**src/rtl/zigzag_acc_pkg.sv**
```systemverilog
// Shared widths, FSM state type and the term-sign rule for the zigzag accumulator.
// Pure declarations: no logic, no latency, no flow control.
package zigzag_acc_pkg;

    localparam int BWPP_DEF  = 7;
    localparam int BWOUT_DEF = 24;
    localparam int PREC_W    = 4;

    typedef enum logic {
        ST_ACC  = 1'b0,
        ST_HOLD = 1'b1
    } state_t;

    // The MSB plane (offset 0) of a signed operand carries negative weight.
    function automatic logic term_neg(
        input logic              sw,
        input logic              sd,
        input logic [PREC_W-1:0] offw,
        input logic [PREC_W-1:0] offd
    );
        return (sw && (offw == '0)) ^ (sd && (offd == '0));
    endfunction

endpackage

```
**src/rtl/zigzag_acc_term.sv**
```systemverilog
// Maps one unsigned popcount beat to its signed contribution.
// Purely combinational; no latency and no flow control.
module zigzag_acc_term
    import zigzag_acc_pkg::*;
#(
    parameter int BWPP = BWPP_DEF
) (
    input  logic [BWPP-1:0]     pp,
    input  logic [PREC_W-1:0]   offw,
    input  logic [PREC_W-1:0]   offd,
    input  logic                sw,
    input  logic                sd,
    output logic signed [BWPP:0] term
);

    logic signed [BWPP:0] pp_s;

    always_comb begin
        pp_s = $signed({1'b0, pp});
        term = term_neg(sw, sd, offw, offd) ? -pp_s : pp_s;
    end

endmodule

```
**src/rtl/zigzag_acc.sv**
```systemverilog
// Bit-serial zigzag product accumulator: diagonals are summed, then shifted into acc.
// Result is valid the cycle after the final beat; a held, unconsumed result stalls in_ready.
module zigzag_acc
    import zigzag_acc_pkg::*;
#(
    parameter int BWPP  = BWPP_DEF,
    parameter int BWOUT = BWOUT_DEF
) (
    input  logic              clk,
    input  logic              clr_n,
    input  logic [3:0]        pw,
    input  logic [3:0]        pd,
    input  logic              sw,
    input  logic              sd,
    input  logic              in_valid,
    output logic              in_ready,
    input  logic [3:0]        in_offw,
    input  logic [3:0]        in_offd,
    input  logic              in_eod,
    input  logic [BWPP-1:0]   in_pp,
    output logic              out_valid,
    input  logic              out_ready,
    output logic [BWOUT-1:0]  out_data
);

    localparam logic [PREC_W:0] CNT_ONE = 1;

    state_t                   state, state_nxt;
    logic signed [BWOUT-1:0]  acc, dsum, acc_nxt, term_x, res_q;
    logic signed [BWPP:0]     term;
    logic [PREC_W:0]          cnt, ndiag_q, ndiag_in, ndiag_cur;
    logic [PREC_W-1:0]        pw_eff, pd_eff;
    logic                     started, beat, last_beat;

    zigzag_acc_term #(.BWPP(BWPP)) u_term (
        .pp   (in_pp),
        .offw (in_offw),
        .offd (in_offd),
        .sw   (sw),
        .sd   (sd),
        .term (term)
    );

    always_comb begin
        pw_eff    = (pw == '0) ? 4'd1 : pw;
        pd_eff    = (pd == '0) ? 4'd1 : pd;
        ndiag_in  = {1'b0, pw_eff} + {1'b0, pd_eff} - CNT_ONE;
        // The first beat of a product must already see its own diagonal count.
        ndiag_cur = started ? ndiag_q : ndiag_in;
        term_x    = {{(BWOUT-BWPP-1){term[BWPP]}}, term};
        acc_nxt   = (acc <<< 1) + dsum + term_x;
        out_valid = (state == ST_HOLD);
        in_ready  = !(out_valid && !out_ready);
        beat      = in_valid && in_ready;
        last_beat = beat && in_eod && ((cnt + CNT_ONE) == ndiag_cur);
        out_data  = res_q;
    end

    always_comb begin
        state_nxt = state;
        case (state)
            ST_ACC:  if (last_beat) state_nxt = ST_HOLD;
            ST_HOLD: if (!last_beat && out_ready) state_nxt = ST_ACC;
            default: state_nxt = ST_ACC;
        endcase
    end

    always_ff @(posedge clk) begin
        if (!clr_n) begin
            state   <= ST_ACC;
            acc     <= '0;
            dsum    <= '0;
            cnt     <= '0;
            ndiag_q <= '0;
            started <= 1'b0;
            res_q   <= '0;
        end else begin
            state <= state_nxt;
            if (beat) begin
                if (!started) ndiag_q <= ndiag_in;
                if (last_beat) begin
                    res_q   <= acc_nxt;
                    acc     <= '0;
                    dsum    <= '0;
                    cnt     <= '0;
                    started <= 1'b0;
                end else if (in_eod) begin
                    acc     <= acc_nxt;
                    dsum    <= '0;
                    cnt     <= cnt + CNT_ONE;
                    started <= 1'b1;
                end else begin
                    dsum    <= dsum + term_x;
                    started <= 1'b1;
                end
            end
        end
    end

endmodule

```
**config.mk**
```make
export PLATFORM = asap7
export DESIGN_NAME = zigzag_acc
export DESIGN_NICKNAME = d
export VERILOG_FILES = /design/src/rtl/zigzag_acc_pkg.sv /design/src/rtl/zigzag_acc_term.sv /design/src/rtl/zigzag_acc.sv
export SDC_FILE = /design/constraint.sdc
export NUM_CORES = 1
export LEC_CHECK = 0
export ABC_AREA = 1
export CAP_MARGIN = 20
export CORE_ASPECT_RATIO = 1.1
export CORE_MARGIN = 1.2
export CORE_UTILIZATION = 56
export CORNER = TC
export CTS_BUF_LIST = BUFx4_ASAP7_75t_R
export DETAILED_ROUTE_END_ITERATION = 8
export DONT_BUFFER_PORTS = 1
export HOLD_SLACK_MARGIN = 2.0
export PLACE_DENSITY_LB_ADDON = 0.2
export SLEW_MARGIN = 20
export SYNTH_ARGS = -nofsm -noshare
export SYNTH_HDL_FRONTEND = slang
export SYNTH_HIERARCHICAL = 1
export SYNTH_MINIMUM_KEEP_SIZE = 0
export SYNTH_SLANG_ARGS = --single-unit
```
**constraint.sdc**
```tcl
# times in ps, capacitances in fF
create_clock -name clk -period 530 [get_ports clk]
set_clock_uncertainty 5 [all_clocks]
set_input_delay 53 -clock clk [delete_from_list [all_inputs] [get_ports clk]]
set_output_delay 53 -clock clk [all_outputs]
set_load 2 [all_outputs]
```
# Word-level counts from Yosys, hierarchy flattened
# Cells that the tools add are included.
# word_totals
output_inout_bits	26
register_bits	83
# op_classes
reduce_logical	17
n_mux	14
addsub	7
n_eq_ne	1
bitwise_logic	2
# op_table
cell	count
adder 24 x 8 -> 24 bit	2
two-way mux 24 bit	2
two-way mux 23 bit	2
adder 24 bit	1
zero test 4 bit	4
two-way mux 5 bit	3
two-way mux 4 bit	2
two-way mux 8 bit	1
negator 7 -> 8 bit	1
logical AND 1 bit	7
adder 4 x 4 -> 5 bit	1
adder 5 x 1 -> 5 bit (second input constant)	1
== test 5 bit	1
subtractor 5 x 1 -> 5 bit (second input constant)	1
AND reduction 2 bit	2
zero test 1 bit	3
two-way mux 1 bit	3
case mux 1 bit (2 select lines)	1
nonzero test 2 bit	1
inverter 1 bit	1
bitwise XOR 1 bit	1

# Longest topological paths before layout
# Gate-level depths: netlist of the first run.
# logic_depth
word_depth	11
depth_mapped	18
depth_no_buf	18

# Cells and area by module
# Netlist of the first run, hierarchy kept.
# modules_own_cells
module	cells_per_inst	area_per_inst_um2	n_inst	seq_area_each_um2
zigzag_acc	973	111.858	1	24.203
zigzag_acc_term	43	4.534	1	0.000

# Least setup slack after synthesis of the first run
# No wires, ideal clock.
# synth_timing
path_kind	input to register
start	in in_offd[0]
end	reg res_q[21], in the netlist out_data[21]
cell_stages	15
path_buffers	0
arrival_ps	511.7
setup_ps	20.2
path_slack_ps	-6.8
path_cell_list	NOR2x1 NAND3x1 XOR2x2 OA21x2 FAx1 XOR2x2 NAND2x1 NOR2x1 NAND2x1 NOR2x1 OAI21x1 NAND2x1 XOR2x2 NOR2x1 NOR2x1
# synth_via
elab_chain_cells	5
# synth_lines
element	line	text
from (decl)	zigzag_acc.sv:18	input logic [3:0] in_offd,
zero test 4 bit	zigzag_acc_pkg.sv:21	return (sw && (offw == '0)) ^ (sd && (offd == '0));
logical AND 1 bit	zigzag_acc_pkg.sv:21	
bitwise XOR 1 bit	zigzag_acc_pkg.sv:21	
two-way mux 8 bit	zigzag_acc_term.sv:20	term = term_neg(sw, sd, offw, offd) ? -pp_s : pp_s;
via term[7]	zigzag_acc.sv:30	logic signed [BWPP:0] term;
adder 24 x 8 -> 24 bit	zigzag_acc.sv:51	acc_nxt = (acc <<< 1) + dsum + term_x;
to (signal assigned)	zigzag_acc.sv:82	res_q <= acc_nxt;
to (decl)	zigzag_acc.sv:29	logic signed [BWOUT-1:0] acc, dsum, acc_nxt, term_x, res_q;
# The timed path passes the listed nets, and every way through them passes these cells.
# A chain may end at the register's enable or synchronous reset.

# Worst setup path in the final report of the first run
# layout_timing
start	in in_offw[2]
end	reg acc[16]
# layout_via
elab_chain_cells	7
# layout_lines
element	line	text
from (decl)	zigzag_acc.sv:17	input logic [3:0] in_offw,
zero test 4 bit	zigzag_acc_pkg.sv:21	
logical AND 1 bit	zigzag_acc_pkg.sv:21	
bitwise XOR 1 bit	zigzag_acc_pkg.sv:21	
two-way mux 8 bit	zigzag_acc_term.sv:20	
via term[7]	zigzag_acc.sv:30	
adder 24 x 8 -> 24 bit	zigzag_acc.sv:51	
two-way mux 23 bit	zigzag_acc.sv:87	end else if (in_eod) begin
two-way mux 23 bit	zigzag_acc.sv:81	if (last_beat) begin
to (signal assigned)	zigzag_acc.sv:88	acc <= acc_nxt;
to (decl)	zigzag_acc.sv:29	
# The timed path passes the listed nets, and every way through them passes these cells. The select of a mux whose other input is x is not followed.

==> results of run 1 <==
cells in the final DEF (no fill, tap or decap), drive strengths merged, types with 28 or more instances in the layout:
cell type / n
INV: 184
NAND2: 125
AOI21: 110
NOR2: 105
AO21: 85
DFFHQN: 83
XOR2: 65
OAI21: 58
AND2: 45
BUF: 34
XNOR2: 28
worst paths after layout:
| kind | endpoint | cells after the start | from | slack [ps] |
|---|---|---|---|---|
| max | acc[16]$_SDFFE_PN0P_ | 16 | in_offw[2] | 77 |
| min | ndiag_q[1]$_SDFFE_PN0P_ | 2 | in_valid | 7 |
| max reg2reg | acc[17]$_SDFFE_PN0P_ | 11 | dsum[2]$_SDFFE_PN0P_ | 81 |
| min reg2reg | ndiag_q[3]$_SDFFE_PN0P_ | 1 | ndiag_q[3]$_SDFFE_PN0P_ | 46 |
cell families after synthesis:
logic type / count (synthesis) / synth area share (%)
simple gates: 311 / 24.7
compound gates: 292 / 27.4
buf+inv: 210 / 9.56
xor+xnor: 93 / 12.8
flops: 83 / 20.8
fa+ha+maj: 27 / 4.74
critical path, stage by stage:
cell and delay [ps]:
NOR2x1 11, NAND3x1 15, XOR2x2 51, OA21x2 31, BUFx3 34, FAx1 75, XOR2x2 52, AOI21x1 20
INVx1 14, AOI21x1 16, OAI21x1 17, AOI21x1 26, OAI21x1 15, XOR2x2 38, NAND2x1 10, AOI21x1 13
per-stage QoR:
step	instance area, µm²	instances
global route	121	1135
finish	121	1135
global placement	119	1115
floorplan	117	1016
CTS	121	1135
detailed placement	119	1115
layer usage:
metal / track usage, % / part of all wire (%)
M7: 0 / 0
M6: 0 / 0
M5: 2.01 / 2.4
M4: 1.87 / 5.9
M3: 20.1 / 52
M2: 20.6 / 39
cell type report:
cell class | count | area share [%]
multi-input cells | 723 | 67.4
flip-flops and latches | 83 | 20.1
inverters | 178 | 6.55
well taps | 110 | 2.66
repair buffers | 25 | 1.91
clock buffers | 9 | 0.761
clock inverters | 7 | 0.689
flip-flops by register name (all words and copies together) (netlist names):
signal and flops:
ndiag_q 5, out_data 24, out_valid 1, started 1
acc 23, cnt 5, dsum 24
what timing repair did:
item,in CTS,in global routing
hold endpoints to repair,41,0
setup buffers,0,0
hold buffers,4,0
power by group:
| part | switching (mW) | internal [mW] |
|---|---|---|
| registers | 0.00517 | 0.195 |
| clock network | 0.0768 | 0.0377 |
| logic | 0.0903 | 0.0640 |
==> reports/metrics.cfg, run 1 <==
[status]
status = finished, final reports clean

[cts]
clockRootBuffer = BUFx4
clk_path_buf_depth = 2
cts_resized = 0
cts_tree = built
clk_latency_ps = 68
cts_buffers = 9
path_clk_slew_ps = 28
htreeDepth = 3
cts_num_sinks = 83

[final_layout]
drive_gt1_share_pct = 21.7
n_antenna_cell = 0
nets = 1077
num-fill-cells = 1184
area_growth_pct = 3.68
multi_input_area_um2 = 81.3
seq_area_um2 = 24.2
fin_util_pct = 59.5

[worst_setup_path]
cp.arrival_ps = 498
setup.worst_path.class = in2reg
critical_path.max_fanout = 9
crit_path_end_kind = flip-flop
startpoint_type = input pin
worstPathRequired_ps = 574

[floorplan]
start_util_pct = 57.4
io_pins = 56
core.rowCount = 55
die_w_um = 16.1
core_area_um2 = 203
die_h_um = 17.5
die-area_um2 = 283

[placement]
globalplace.congestion = 0.556
pre_cts_slack_ps = 1.79
io_buffers = 0
hpwl_mm = 1.65

[timing]
hold_ws_ps = 7.38
relSlewSlack_pct = 40.6
min_period_ps = 453
hold_viol = 0
tns_ps = 0
rsz0062_at_grt = no
drv_slew = 0
setup_violations = 0
fin_crit_sh_pct = 85.5
fmax_mhz = 2210
worst_slew_pin_slew_ps = 190
setup_ws_ps = 76.9

[power_and_ir_drop]
power_uw = 469
pwr_density_cell_mw_per_mm2 = 3890
peakVddDrop_mv = 1.42
power_leakage_nw = 108

[yosys]
yosysSeqAreaShare_pct = 20.8
synth_top_area_share_pct = 20.8
syn_area_per_cell_um2 = 0.115
synthDistinctLibCells = 35
yosysMostFrequentCell = INVx1
synth_commonest_cells = INVx1, NAND2x1, AOI21x1
ys_warn_count = 33
synth_fp_nets = 1073
syn_inst = 1016
synthTopCellsByArea = DFFHQNx1, AOI21x1, NAND2x1
syn-cell-area_um2 = 116
yosysTopAreaCell = DFFHQNx1
ys_ff_latch = 83
synthFlopType = DFFHQNx1
async_reset_ff_share_pct = 0

[global_routing]
grt_pass1_wl_mm = 3.43
grt_pass1_vias = 7297
grt_start_max_net_pins = 45
gr-usage-all-layers_pct = 9.26
grt_overflow = 0

[hold_path]
min_path_type = in2reg

[routing]
drc = 0
vias_per_cell = 6.74
num_vias = 7648
drt-m2-wl_um = 820
route.m4.wl_um = 123
drt_iter0_markers = 115
wirelength_mm = 2.08
dr_wl_m3_mm = 1.08
drtAntennaViolNets = 0
wl_per_cell_um = 1.83
first_pass_iters = 4

[job]
cap_violations = 0

Power figures use the tool's default switching activity.
==> run 2: changes to the inputs <==
- BUFFER_PORTS_ARGS: unset -> -buffer_cell BUFx2_ASAP7_75t_R
- DONT_BUFFER_PORTS: 1 -> unset
==> run 2 against run 1 <==
Net effect:
- die area is the same
- wire length is 1.4% higher
- critical path depth increased by 1
- sequential share of layout area decreased by 0.66 points
- utilization rose by 2.0 points
- critical path type unchanged
- critical endpoint unchanged
==> reports/metrics.cfg, run 2 (synthesis results as in run 1) <==
[power_and_ir_drop]
pwr_density_cell_mw_per_mm2 = 3730
peakVddDrop_mv = 1.63
power_leakage_nw = 114

[cts]
cts_tree = built
clk_path_buf_depth = 2
cts_hold_buf = 0
htreeDepth = 3
cts_setup_buffers = 0
cts_resized = 0
cts_num_sinks = 83
clk_latency_ps = 66
clockRootBuffer = BUFx4
path_clk_slew_ps = 27
cts_buffers = 9

[timing]
rsz0062_at_grt = no
worst_slew_pin_slew_ps = 183
relSlewSlack_pct = 42.8
fin_crit_sh_pct = 88.5
fmax_mhz = 2130
drv_slew = 0
min_period_ps = 469
setup_ws_ps = 60.7
setup_violations = 0
hold_viol = 0

[routing]
vias_per_cell = 6.63
drc = 0
highest_layer = M5
drt-m2-wl_um = 822
num_vias = 7912
drtAntennaViolNets = 0
route.m4.wl_um = 130
dr_wl_m3_mm = 1.10
wl_per_cell_um = 1.77
wirelength_mm = 2.11
drt_iter0_markers = 143
first_pass_iters = 4

[floorplan]
core.rowCount = 55
core_area_um2 = 203
die-area_um2 = 283
io_pins = 56
die_h_um = 17.5
start_util_pct = 57.4
die_w_um = 16.1

[worst_setup_path]
crit_path_end_kind = flip-flop
cp_num_buf_inv = 3
critPathMaxStageDelay_ps = 68
cp_cell_sequence = BUFx2 > NOR2x1 > NAND3x1 > XOR2x2 > OA21x2 > BUFx3 > FAx1 > XOR2x2 > AOI21x1 > INVx1 > AOI21x1 > OAI21x1 > AOI21x1 > OAI21x1 > XOR2x2 > NAND2x1 > AOI21x1
startpoint_type = input pin
cp.arrival_ps = 513
cpMostUsedCell = AOI21x1
worstPathRequired_ps = 574
cp_top_family = compound AO/OA/AOI/OAI gates
setup.worst_path.class = in2reg
critical_path.max_fanout = 6
crit_slowest_cell = FAx1
worst_r2r_startpoint = dsum[4]$_SDFFE_PN0P_
startpoint = in_offw[0]

[job]
cap_violations = 0

[final_layout]
stdcell_count = 1193
drive_gt1_share_pct = 25.9
n_antenna_cell = 0
nets = 1137
final_common_cell = INVx1
final_cell_mix = INVx1, NAND2x1, AOI21x1, NOR2x1, AO21x1
area_growth_pct = 7.22

[placement]
pre_cts_slack_ps = -10.4
io_buffers = 55
dp_cells = 1179
globalplace.congestion = 0.567
hpwl_mm = 1.68

[global_routing]
gr-usage-all-layers_pct = 9.41
grt_pass1_wl_mm = 3.50
grt_pass1_vias = 7607
grt_overflow = 0
grt_start_max_net_pins = 44

[status]
status = finished, final reports clean

[hold_path]
min_path_type = in2reg
hold_start = out_ready

-- run 2: cell types whose count changed in the layout (fill, tap and decap cells not counted) --
cell and change:
BUFx10 +1, BUFx2 +51, BUFx3 +9, BUFx6f -1, CKINVDCx5p33 -1, INVx2 +2, INVx3 -2, INVx4 -1
INVx5 +1, INVx6 -1
-- run 2: area by class of cell --
| class | count | area, µm² |
|---|---|---|
| clock buffer | 9 | 0.919 |
| fill | 1199 | 78.1 |
| clock inverter | 5 | 0.379 |
| multi-input combinational | 723 | 81.3 |
| sequential | 83 | 24.2 |
| tap | 110 | 3.21 |
| inverter | 178 | 7.90 |
| timing repair buffer | 85 | 6.87 |
-- run 2: where the power goes --
group	leakage [nW]	internal [mW]	switching (mW)	total (mW)
sequential	18.3	0.195	0.00510	0.200
combinational	94.5	0.0689	0.0938	0.163
clock	1.48	0.0346	0.0685	0.103
total	114	0.299	0.167	0.466
-- run 2: final timing paths --
kind,endpoint,slack (ps),cells after the start
max reg2reg,acc[17]$_SDFFE_PN0P_,83,13
min reg2reg,ndiag_q[3]$_SDFFE_PN0P_,47,1
min,out_valid$_SDFF_PN0_,15,3
max,acc[16]$_SDFFE_PN0P_,61,17
-- run 2: worst register-to-register path: cells and delay by family (launching register included) --
family / cells / stage delay, ps
and+or+nand+nor: 4 / 71
adders and majority gates: 1 / 78
AOI/OAI and AO/OA: 3 / 54
xor gates and xnor gates: 2 / 88
DFF: 1 / 73
buffers and inverters: 3 / 63
-- run 2: per-stage QoR --
step	utilization (%)	TNS, ps	power (mW)	hold slack (ps)	cell area, µm²
detailed placement	60.9	-59.6	0.372	47.7	123
global placement	60.9	-12.1	0.371	46.8	123
global route	61.5	0	0.481	11.1	125
finish	61.5	0	0.466	15.3	125
CTS	61.5	0	0.469	12.9	125
floorplan	-	-5.22	0.350	45.5	117
-- run 2: per-layer routing --
layer	GRT usage, %	vias up
M7	0	-
M6	0	0
M5	2.06	0
M4	1.73	41
M3	20.7	247
M2	20.8	4368
M1	-	3256
==> run 3: changes to the inputs <==
- clock period: 530 -> 550 ps (I/O delays scaled with it)
==> run 3 against run 2 <==
Net effect:
- via count hardly changed
- utilization is 0.072 points lower
- sequential power is 4% lower
- wire length is 0.52% lower
- first-iteration DRC count is 16% lower
- final cell count is 0.34% lower
- sequential share of layout area hardly changed
- final area is 0.12% lower
- non-clock buffer count is 6 lower
- flip-flop and latch count stayed put
- clock-buffer cell count is 1 higher
- critical path depth stayed put
- highest routed layer unchanged
==> reports/metrics.cfg, run 3 (synthesis results as in run 1) <==
[placement]
io_buffers = 55
globalplace.congestion = 0.569
hpwl_mm = 1.70
dp_cells = 1173

[cts]
cts_buffers = 9
clockRootBuffer = BUFx4
cts_num_sinks = 83
clk_latency_ps = 68
clk_path_buf_depth = 2
path_clk_slew_ps = 29
cts_tree = built
cts_setup_buffers = 0
htreeDepth = 3
cts_resized = 0
cts_hold_buf = 0

[worst_setup_path]
worstPathRequired_ps = 595
setup.worst_path.class = in2reg
crit_path_end_kind = flip-flop
startpoint_type = input pin
critical_path.max_fanout = 18
cp.arrival_ps = 510

[routing]
drt-m2-wl_um = 816
dr_wl_m3_mm = 1.13
drc = 0
vias_per_cell = 6.65
wirelength_mm = 2.10
num_vias = 7909
route.m4.wl_um = 109
drtAntennaViolNets = 0
wl_per_cell_um = 1.76
first_pass_iters = 4
drt_iter0_markers = 120

[global_routing]
gr-usage-all-layers_pct = 9.40
grt_pass1_vias = 7601
grt_overflow = 0
grt_start_max_net_pins = 35
grt_pass1_wl_mm = 3.50

[final_layout]
final_common_cell = INVx1
multi_input_area_um2 = 81.1
area_growth_pct = 7.09
stdcell_count = 1189
seq_area_um2 = 24.2
nets = 1131
final_cell_mix = INVx1, NAND2x1, AOI21x1, NOR2x1, AO21x1
num-fill-cells = 1231
drive_gt1_share_pct = 25.1
n_antenna_cell = 0

[hold_path]
min_path_type = in2reg

[power_and_ir_drop]
pwr_density_cell_mw_per_mm2 = 3670
peakVddDrop_mv = 1.38
power_leakage_nw = 114

[timing]
tns_ps = 0
drv_slew = 0
setup_violations = 0
rsz0062_at_grt = no
fin_crit_sh_pct = 84.7
fmax_mhz = 2150
worst_slew_pin_slew_ps = 171
hold_viol = 0
min_period_ps = 466
relSlewSlack_pct = 46.6

[floorplan]
die_w_um = 16.1
io_pins = 56
core_area_um2 = 203
die_h_um = 17.5
die-area_um2 = 283
core.rowCount = 55
start_util_pct = 57.4

[job]
cap_violations = 0

[status]
status = finished, final reports clean

-- run 3: changes by cell type in the layout (fill, tap and decap cells not counted), sizes merged --
cell / change
BUF: -5
CKINVDC: +1
-- run 3: power breakdown --
group	internal (mW)	switching, mW	total [mW]
Sequential	0.188	0.00491	0.193
Clock	0.0392	0.0716	0.111
Combinational	0.0651	0.0892	0.154
-- run 3: area by class of cell --
class                   instances  share of cell area [%]
clock inverters                 6                   0.643
well taps                     110                    2.57
flip-flops and latches         83                    19.4
multi-input cells             723                    65.0
clock buffers                  10                   0.819
repair buffers                 79                    5.18
inverters                     178                    6.33
-- run 3: routing by layer --
| layer | part of all wire, % | vias to the layer above | global-route usage (%) |
|---|---|---|---|
| M1 | - | 3248 | - |
| M2 | 39 | 4351 | 20.6 |
| M3 | 54 | 258 | 21.0 |
| M4 | 5.2 | 52 | 1.83 |
| M5 | 2.0 | 0 | 1.72 |
| M6 | 0 | 0 | 0 |
| M7 | 0 | - | 0 |
-- run 3: worst paths after layout --
| kind | startpoint | to | slack (ps) | depth (start not counted) |
|---|---|---|---|---|
| hold reg to reg | ndiag_q[3]$_SDFFE_PN0P_ | ndiag_q[3]$_SDFFE_PN0P_ | 46 | 1 |
| setup / recovery | in_offd[0] | acc[21]$_SDFFE_PN0P_ | 84 | 17 |
| hold / removal | out_ready | out_valid$_SDFF_PN0_ | 15 | 3 |
| setup reg to reg | dsum[4]$_SDFFE_PN0P_ | acc[17]$_SDFFE_PN0P_ | 111 | 13 |
-- run 3: critical path, cell delays in order --
cell and delay [ps]:
BUFx2 16, NOR2x1 13, NAND3x1 15, XOR2x2 37, OA21x2 35, BUFx10 38
FAx1 71, XOR2x2 47, NAND2x1 26, NOR2x1 22, NAND2x1 18, NOR2x1 22
OAI21x1 17, NAND2x1 12, XOR2x2 37, NAND2x1 10, AOI21x1 14
-- run 3: through the flow --
stage               util (%)  area [µm²]  setup slack (ps)  power, mW  hold slack, ps
CTS                     61.4         125              86.1      0.461            13.8
detailed placement      60.5         123              9.97      0.356            47.1
global placement        60.5         123              12.7      0.355            46.8
finish                  61.4         125              84.2      0.458            15.2
floorplan                  -         116              11.2      0.336            45.5
global route            61.4         125              64.5      0.473            12.3
